**config.mk**
```make
export PLATFORM = asap7
export DESIGN_NAME = mem_arbiter_rr
export DESIGN_NICKNAME = d
export VERILOG_FILES = /design/src/rtl/mem_arbiter_rr.sv
export SDC_FILE = /design/constraint.sdc
export NUM_CORES = 1
export LEC_CHECK = 0
export ABC_CLOCK_PERIOD_IN_PS = 293
export BUFFER_PORTS_ARGS = -buffer_cell BUFx2_ASAP7_75t_R
export CORE_AREA = 3 3 20.9 21.1
export CORNER = TC
export DETAILED_ROUTE_END_ITERATION = 10
export DIE_AREA = 0 0 23.9 24.1
export PLACE_DENSITY_LB_ADDON = 0.2
export SLEW_MARGIN = 10
export SYNTH_ARGS = -nofsm -noshare
export SYNTH_HDL_FRONTEND = slang
export SYNTH_SLANG_ARGS = --single-unit
export TNS_END_PERCENT = 10
```
**constraint.sdc**
```tcl
# times in ps, capacitances in fF
create_clock -name clk -period 293 [get_ports clk]
set_clock_uncertainty 10 [all_clocks]
set_input_delay 29.3 -clock clk [delete_from_list [all_inputs] [get_ports clk]]
set_output_delay 29.3 -clock clk [all_outputs]
set_load 2 [all_outputs]
```
**src/rtl/mem_arbiter_rr.sv**
```systemverilog
// Purpose : shares one downstream memory port among NUM_REQ cache clients, fixed-priority or round-robin.
// Latency : request seen in IDLE at cycle t drives mem_read/mem_write at t+1; resp passes through combinationally.
// Backpr. : requesters hold their strobes until req_resp; losers simply wait, nothing is dropped or queued.
//
// Ports:
//   clk, reset            clock and synchronous active-high reset
//   req_read/req_write    per-requester strobes (NUM_REQ bits)
//   req_address/req_wdata packed per-requester address / write line, slot i at [i*W +: W]
//   req_resp              per-requester completion pulse, only the owner sees mem_resp
//   req_rdata             read line broadcast to every requester (= mem_rdata)
//   mem_*                 downstream request/response port
//   grant                 one-hot owner while BUSY, zero otherwise
//   busy                  high while a transaction is outstanding downstream
module mem_arbiter_rr #(
  parameter int NUM_REQ    = 2,
  parameter int ADDR_WIDTH = 16,
  parameter int LINE_WIDTH = 128,
  parameter int RR_MODE    = 1
) (
  input  logic                          clk,
  input  logic                          reset,
  input  logic [NUM_REQ-1:0]            req_read,
  input  logic [NUM_REQ-1:0]            req_write,
  input  logic [NUM_REQ*ADDR_WIDTH-1:0] req_address,
  input  logic [NUM_REQ*LINE_WIDTH-1:0] req_wdata,
  output logic [NUM_REQ-1:0]            req_resp,
  output logic [LINE_WIDTH-1:0]         req_rdata,
  output logic                          mem_read,
  output logic                          mem_write,
  output logic [ADDR_WIDTH-1:0]         mem_address,
  output logic [LINE_WIDTH-1:0]         mem_wdata,
  input  logic                          mem_resp,
  input  logic [LINE_WIDTH-1:0]         mem_rdata,
  output logic [NUM_REQ-1:0]            grant,
  output logic                          busy
);

  localparam int IDX_W = (NUM_REQ > 1) ? $clog2(NUM_REQ) : 1;
  // One extra bit so ptr + offset cannot overflow before the modulo fold.
  localparam int SUM_W = IDX_W + 1;

  typedef enum logic [1:0] {
    ST_IDLE    = 2'd0,
    ST_BUSY    = 2'd1,
    ST_RELEASE = 2'd2
  } state_t;

  state_t             state_q;
  state_t             state_d;
  logic [NUM_REQ-1:0] req_any;
  logic [NUM_REQ-1:0] grant_q;
  logic [IDX_W-1:0]   owner_q;
  logic [IDX_W-1:0]   ptr_q;
  logic [IDX_W-1:0]   ptr_next;
  logic [IDX_W-1:0]   win_idx;
  logic               win_vld;
  logic [SUM_W-1:0]   scan_idx;
  logic [IDX_W-1:0]   sel_idx;
  logic               in_busy;

  assign req_any = req_read | req_write;
  assign in_busy = (state_q == ST_BUSY);

  // ---------------------------------------------------------------------
  // Winner selection. Only consumed in IDLE, so it is free-running.
  // ---------------------------------------------------------------------
  always_comb begin
    win_vld  = 1'b0;
    win_idx  = '0;
    scan_idx = '0;
    if (RR_MODE != 0) begin
      // Scan ptr, ptr+1, ... wrapping; first requester found wins.
      for (int k = 0; k < NUM_REQ; k++) begin
        scan_idx = {1'b0, ptr_q} + SUM_W'(k);
        if (scan_idx >= SUM_W'(NUM_REQ)) begin
          scan_idx = scan_idx - SUM_W'(NUM_REQ);
        end
        if (!win_vld && req_any[scan_idx[IDX_W-1:0]]) begin
          win_vld = 1'b1;
          win_idx = scan_idx[IDX_W-1:0];
        end
      end
    end else begin
      // Fixed priority: lowest index wins.
      for (int k = 0; k < NUM_REQ; k++) begin
        if (!win_vld && req_any[k]) begin
          win_vld = 1'b1;
          win_idx = IDX_W'(k);
        end
      end
    end
  end

  // Next round-robin pointer: the slot just after the owner, wrapping.
  assign ptr_next = (owner_q == IDX_W'(NUM_REQ - 1)) ? '0 : owner_q + 1'b1;

  // ---------------------------------------------------------------------
  // FSM: state register
  // ---------------------------------------------------------------------
  always_ff @(posedge clk) begin
    if (reset) begin
      state_q <= ST_IDLE;
    end else begin
      state_q <= state_d;
    end
  end

  // ---------------------------------------------------------------------
  // FSM: next-state logic
  // ---------------------------------------------------------------------
  always_comb begin
    state_d = state_q;
    case (state_q)
      ST_IDLE:    if (win_vld)  state_d = ST_BUSY;
      ST_BUSY:    if (mem_resp) state_d = ST_RELEASE;
      // One dead cycle lets the served client drop its strobe before the
      // next arbitration, so it cannot be re-granted on a stale request.
      ST_RELEASE: state_d = ST_IDLE;
      default:    state_d = ST_IDLE;
    endcase
  end

  // ---------------------------------------------------------------------
  // Owner / grant / pointer registers
  // ---------------------------------------------------------------------
  always_ff @(posedge clk) begin
    if (reset) begin
      owner_q <= '0;
      grant_q <= '0;
      ptr_q   <= '0;
    end else begin
      if (state_q == ST_IDLE && win_vld) begin
        owner_q <= win_idx;
        grant_q <= NUM_REQ'(1) << win_idx;
      end
      if (in_busy && mem_resp) begin
        grant_q <= '0;
        // Fixed mode keeps the pointer parked at zero.
        if (RR_MODE != 0) begin
          ptr_q <= ptr_next;
        end
      end
    end
  end

  // ---------------------------------------------------------------------
  // FSM: outputs and datapath muxing
  // ---------------------------------------------------------------------
  // Outside BUSY the downstream address/data default to slot 0.
  assign sel_idx = in_busy ? owner_q : '0;

  always_comb begin
    busy        = in_busy;
    grant       = in_busy ? grant_q : '0;
    // Strobes follow the owner live, so a client that drops its strobe
    // early (protocol violation) deasserts downstream but keeps the grant.
    mem_read    = in_busy & req_read[owner_q];
    mem_write   = in_busy & req_write[owner_q];
    mem_address = req_address[sel_idx*ADDR_WIDTH +: ADDR_WIDTH];
    mem_wdata   = req_wdata[sel_idx*LINE_WIDTH +: LINE_WIDTH];
    req_resp    = (in_busy && mem_resp) ? grant_q : '0;
    req_rdata   = mem_rdata;
  end

endmodule

```
# After elaboration in Yosys (flattened, before gate mapping)
# Index checks and enable logic that the tools add are counted.
[word_totals] input_bits=423 word_cells=50 output_inout_bits=279 regBits=6
[classes] shifts=3 n_lt_le_gt_ge=5 mux=21 n_eq_ne=3 bitwise_logic=3 n_reduce_logical=7 add_sub_neg=4
[op_table] cell="256-bit by 9-bit variable part select with 128-bit output" count=1
[op_table] cell="32-bit by 6-bit variable part select with 16-bit output" count=1
[op_table] cell="1-bit two-way mux" count=16
[op_table] cell="2-bit two-way mux" count=4
[op_table] cell="1-bit by 2-bit < comparator with 1-bit output (second input constant)" count=3
[op_table] cell="2-bit != test (second input constant)" count=2
[op_table] cell="2-bit case mux with 2 select lines" count=1
[op_table] cell="1-bit logical AND" count=3
[op_table] cell="1-bit by 1-bit adder with 2-bit output (second input constant)" count=1
[op_table] cell="1-bit AND" count=2
[op_table] cell="2-bit by 1-bit equality test with 1-bit output (second input constant)" count=1
[op_table] cell="1-bit by 2-bit greater-or-equal comparator with 1-bit output (second input constant)" count=1
[op_table] cell="2-bit greater-or-equal comparator (second input constant)" count=1
[op_table] cell="2-bit zero test" count=1
[op_table] cell="2-bit OR" count=1
[op_table] cell="2-bit AND reduction" count=1
[op_table] cell="2-bit OR reduction" count=1
[op_table] cell="1-bit by 1-bit << shifter with 2-bit output (first input constant)" count=1
[op_table] cell="1-bit subtractor (second input constant)" count=2
[op_table] cell="1-bit adder (second input constant)" count=1
[op_table] cell="1-bit zero test" count=1

# Longest topological paths before layout
# Gate-level depths: netlist of the first run.
[logic_depth] ltp_word=10 depth_mapped=7 depth_no_buf=3

# Least setup slack after synthesis of the first run
# OpenSTA, ideal clock, no wires.
[synth_path] kind="register to output" start="reg state_q[1]" end="out mem_wdata[100]" t_arrival_ps=197.4 path_buffers=4 path_stages_with_launch=8 setup_slack_ps=56.3 required_time_ps=253.7 path_cell_list="DFFHQNx1 > BUFx6f > INVx2 > OR3x1 > BUFx6f > BUFx12f > BUFx12f > AO21x1"
[synth_via] elab_chain_len=3
[synth_lines] item="start: declaration" line_no="48" rtl="state_t state_q;"
[synth_lines] item="start signal: assignment" line_no="104" rtl="state_q <= state_d;"
[synth_lines] item="2-bit by 1-bit equality test with 1-bit output" line_no="62" rtl="assign in_busy = (state_q == ST_BUSY);"
[synth_lines] item="1-bit two-way mux" line_no="150" rtl="assign sel_idx = in_busy ? owner_q : '0;"
[synth_lines] item="256-bit by 9-bit variable part select with 128-bit output" line_no="160" rtl="mem_wdata = req_wdata[sel_idx*LINE_WIDTH +: LINE_WIDTH];"
[synth_lines] item="end: declaration" line_no="31" rtl="output logic [LINE_WIDTH-1:0] mem_wdata,"
# No other way between the ends.

# Worst setup path in the final report of the first run
[layout_path] start="reg state_q[1]" end="out mem_wdata[56]"
# Same word-level chain as after synthesis.

==> out/qor.txt, run 1 <==
FF/Latch Area -> 1.79 sq um
leakage power -> 81.2 nW
DP Worst Slack -> 2.17 ps
DR WL/cell -> 3.80 microns
failing checks -> setup timing
# nets final -> 1254
utilization after layout -> 0.249
CTS Buf Count -> 3
unrepaired setup endpoints after global routing -> yes
die span in x -> 23.9 microns
share of the clock period used by the worst path -> 1.07
Mapped Cells -> 524
Core ar. -> 319 sq um
Worst-path clk slew -> 13 ps
worst hold slack -> 8.38 ps
syn avg cell area -> 0.0913 sq um
IO buf count -> 445
DR iter-0 viols -> 184
power per cell area -> 4710 nW/um^2
Cell variety after synth -> 18
Syn. warnings -> 1
relative slew slack -> 0.705
Boundary Pins -> 702
worst-path fanout max -> 30
worst vdd ir -> 1.46 mV
Worst Tran Pin Value -> 94.3 ps
DR DRC count -> 0
Max-cap violations -> 0
# fillers -> 1569
crit end category -> output port
ranking of synthesized cells by area -> AND4x1 31%, BUFx2 28%, AO21x1 27%
GRT Residual Overflow -> 0
Final Slew Violations -> 0
critical path's top delay family -> buffers and inverters
Routed WL -> 3660 microns
status -> finished with violations
GRT Util Overall -> 0.0690
Starting Density -> 0.150
most frequent cells in the layout -> 334 x BUFx2, 149 x AO21x1, 146 x AND4x1, 123 x BUFx3, 22 x BUFx6f
CP cell instances -> INVx2 > OR3x1 > BUFx6f > BUFx12f > AO21x1 > BUFx2
Vias/cell -> 7.09
worst hold path depth -> 3
HP Class -> input port to register
largest area contributor in the netlist -> AND4x1
hold violation count in the final report -> 0
H-tree levels -> 1
CP max-delay cell -> DFFHQNx3
die area -> 576 sq um
Synth-to-Final Area Change -> 65.6%
PnR worst setup slack -> -21.9 ps
Post-Syn Area -> 47.9 sq um
worst path arrival time -> 276 ps
area of the multi-input gates -> 30.4 sq um
Yosys reg bits -> 6
critical path depth in cells -> 6
Power Total -> 373 uW
Setup violations, final -> 144
die height -> 24.1 microns
Bufs and invs on worst path -> 4
cell row count -> 66
Routed Antenna Nets -> 0
syn nets -> 947
post-synth top area share -> 0.311
Clk Tree Root Cell -> BUFx4
crit start category -> register
CP peak stage delay -> 69 ps
first-pass iteration count of the detailed router -> 4
CTS sink count -> 6
commonest non-fill, non-tap cell in the layout -> BUFx2
WS Path Type -> register to output port
worst reg2reg path depth -> 4
f_max -> 3.18 GHz
ANT cells -> 0
pin count of the biggest net entering global routing -> 85
clock latency on the worst-skew pair -> 46 ps
Critical Path RT -> 254 ps
TritonCTS clock tree -> built
DP HPWL -> 3110 microns
first-pass GRT wire length -> 4700 microns
fin crit period -> 315 ps
Vias -> 6818
clock tree buffer depth -> 2
vias in the first global route -> 6519
GPL Wtd Cong -> 0.586
share of cells above drive strength 1 -> 0.618
register area share after synthesis -> 0.0366
==> power by group <==
part	internal, mW	switching (mW)	total, mW
clock network	0.0216	0.0103	0.0319
registers	0.0276	0.00216	0.0298
logic	0.173	0.138	0.311
total	0.223	0.150	0.373
==> worst reg2reg max path: stages (launching register included) <==
cell      delay (ps)
DFFHQNx3          75
BUFx24            43
AND2x2            43
AO21x1            24
AOI221x1          16
==> final timing paths <==
path	startpoint	endpoint	slack, ps
worst max-delay path	state_q[1]	mem_wdata[56]	-22
worst min-delay path	reset	owner_q	8
worst max register to register	state_q[1]	grant_q[1]	69
worst min register to register	ptr_q	ptr_q	50
==> cell usage after synthesis <==
cell type / instances
OR3x1: 2
AND2x2: 7
OA21x2: 2
BUFx12f: 7
NOR2x1: 4
BUFx6f: 2
INVx1: 6
AO21x1: 149
AND4x1: 146
BUFx3: 1
DFFHQNx1: 6
AND3x1: 3
AOI221x1: 1
OR4x1: 2
AOI21x1: 1
BUFx2: 183
AOI211x1: 1
INVx2: 1
==> stage by stage <==
stage,setup TNS [ps],std cells,instance area [sq um]
final,-1738,962,79.3
after global routing,-3033,962,79.3
after CTS,-1948,956,77.1
after detailed placement,0,942,73.2
after global placement,0,942,73.2
after floorplan,0,524,47.9
==> registers in the layout (all words and copies together) (netlist names) <==
signal   count
grant_q      2
state_q      2
owner_q      1
ptr_q        1
==> cell type report <==
class                           instances  share of cell area
Clock buffer                            4             0.00478
Multi-Input combinational cell        318               0.384
Sequential cell                         6              0.0226
Tap cell                              132              0.0486
Timing Repair inverter                  1            0.000920
Inverter                                7             0.00515
Timing Repair Buffer                  494               0.534
==> routing by layer <==
metal	vias to the layer above	track usage	wire length, microns
M1	2441	-	-
M2	3127	0.103	952
M3	667	0.0975	1170
M4	425	0.0649	700
M5	146	0.0726	711
M6	12	0.0246	122
M7	-	0	1
==> timing repair <==
action / 4_1_cts / 5_1_grt
hold buffers: 2 / 0
setup buffers: 3 / 3
pin swaps: 2 / 7
cloned: 5 / 3
hold endpoints to repair: 4 / 0
resized for setup: 111 / 59
setup endpoints to repair: 147 / 147
==> logic make-up after synthesis <==
family | Yosys count | synth area share
flip-flops | 6 | 0.0366
AND/OR/NAND/NOR | 164 | 0.345
buffers and inverters | 200 | 0.332
AO/OA/AOI/OAI | 154 | 0.287
Power figures use the tool's default switching activity.
==> run 2, diff against run 1 <==
Settings changed: BUFFER_PORTS_ARGS -buffer_cell BUFx2_ASAP7_75t_R to default, CORE_AREA 3 3 20.9 21.1 to 3 3 20.8 21, DIE_AREA 0 0 23.9 24.1 to 0 0 23.8 24, DONT_BUFFER_PORTS from default to 1.
==> out/qor.txt, run 2 (synthesis gave the netlist of run 1 again) <==
Vias/cell -> 9.73
commonest non-fill, non-tap cell in the layout -> AND4x1
worst reg2reg path depth -> 7
die span in x -> 23.8 microns
vias in the first global route -> 4545
worst hold slack -> 2.40 ps
GRT Util Overall -> 0.0611
H-tree levels -> 1
worst path arrival time -> 266 ps
share of cells above drive strength 1 -> 0.263
ANT cells -> 0
worst vdd ir -> 1.51 mV
worst r2r src -> state_q[1]
Final Slew Violations -> 0
power per cell area -> 5420 nW/um^2
Starting Density -> 0.154
die area -> 571 sq um
Setup crit end -> mem_address[12]
unrepaired setup endpoints after global routing -> yes
DR iter-0 viols -> 160
WS Path Type -> register to output port
f_max -> 3.27 GHz
worst-path fanout max -> 17
failing checks -> setup timing
Top Registers -> grant_q x2, state_q x2
leakage power -> 46.1 nW
fin area -> 45.0 sq um
status -> finished with violations
cell row count -> 65
DR DRC count -> 0
Critical Path RT -> 254 ps
most frequent cells in the layout -> 146 x AND4x1, 110 x AO21x1, 39 x AO21x2, 10 x BUFx3, 8 x BUFx16f
IO buf count -> 0
GPL Wtd Cong -> 0.574
PnR worst setup slack -> -12.6 ps
Setup violations, final -> 144
clock tree buffer depth -> 2
R2R Setup Slk -> 23 ps
clock latency on the worst-skew pair -> 46 ps
Routed Antenna Nets -> 0
CTS sink count -> 6
GRT Residual Overflow -> 0
dpl cell area -> 37.8 sq um
first-pass GRT wire length -> 4040 microns
Worst-path clk slew -> 13 ps
Final Instance Count excl. Fillers -> 507
Clk Tree Root Cell -> BUFx4
Cells after DPL -> 469
CP Launch Point -> state_q[1]
DR WL/cell -> 6.61 microns
HP Class -> input port to register
relative slew slack -> 0.748
Max-cap violations -> 0
worst hold path depth -> 2
crit start category -> register
DP Worst Slack -> 11.1 ps
fin crit period -> 306 ps
Synth-to-Final Area Change -> -5.97%
Core ar. -> 312 sq um
Worst Tran Pin Value -> 80.5 ps
pin count of the biggest net entering global routing -> 81
die height -> 24 microns
# nets final -> 801
utilization after layout -> 0.144
Boundary Pins -> 702
# fillers -> 1253
TritonCTS clock tree -> built
Routed WL -> 3350 microns
crit end category -> output port
CTS Buf Count -> 3
Reg-to-Reg End -> owner_q
Vias -> 4932
first-pass iteration count of the detailed router -> 4
hold violation count in the final report -> 0
DP HPWL -> 2760 microns
share of the clock period used by the worst path -> 1.04
-- run 2: critical path: stages, from the launching register on --
cell and delay, ps:
DFFHQNx3 66, BUFx6f 21, INVx3 6, OR3x2 39
BUFx6f 24, BUFx10 27, AO21x2 33
-- run 2: stage by stage --
stage | power, mW | TNS (ps)
final | 0.244 | -1231
after global placement | 0.182 | 0
after floorplan | 0.214 | 0
after detailed placement | 0.183 | 0
after global routing | 0.254 | -2224
after CTS | 0.228 | -10.4
-- run 2: worst min path at each step --
stage / endpoint / from / slack (ps)
6_report: ptr_q / mem_resp / 2
5_1_grt: ptr_q / mem_resp / 3
2_1_floorplan: owner_q / reset / 14
3_3_place_gp: owner_q / reset / 16
3_5_place_dp: owner_q / reset / 16
4_1_cts: ptr_q / mem_resp / 3
-- run 2: area by class of cell --
class	count	area (sq um)	share of cell area
multi-input cells	318	30.9	0.686
repair buffers	42	7.77	0.173
flip-flops and latches	6	1.78	0.0395
clock buffers	4	0.379	0.00842
well taps	130	3.79	0.0842
inverters	7	0.408	0.00907
-- run 2: report_power, final --
group / total, mW / internal [mW] / switching, mW / leakage (nW)
clock: 0.0313 / 0.0215 / 0.00974 / 0.426
combinational: 0.183 / 0.0774 / 0.106 / 44.2
sequential: 0.0294 / 0.0275 / 0.00188 / 1.45
total: 0.244 / 0.126 / 0.117 / 46.1
-- run 2: metal layers --
| layer | wire length, microns | part of all wire | GRT usage |
|---|---|---|---|
| M6 | 104 | 0.031 | 0.0216 |
| M2 | 828 | 0.25 | 0.0821 |
| M4 | 752 | 0.22 | 0.0710 |
| M5 | 656 | 0.20 | 0.0688 |
| M3 | 1010 | 0.30 | 0.0810 |
| M7 | 0 | 0 | 0 |
-- run 2: what timing repair did --
action / in CTS / in global routing
cloned: 5 / 8
gates resized for setup: 43 / 44
setup buffers: 8 / 8
hold buffers: 5 / 0
endpoints found under the hold margin: 6 / 0
setup endpoints to repair: 143 / 146
pin swaps: 9 / 34
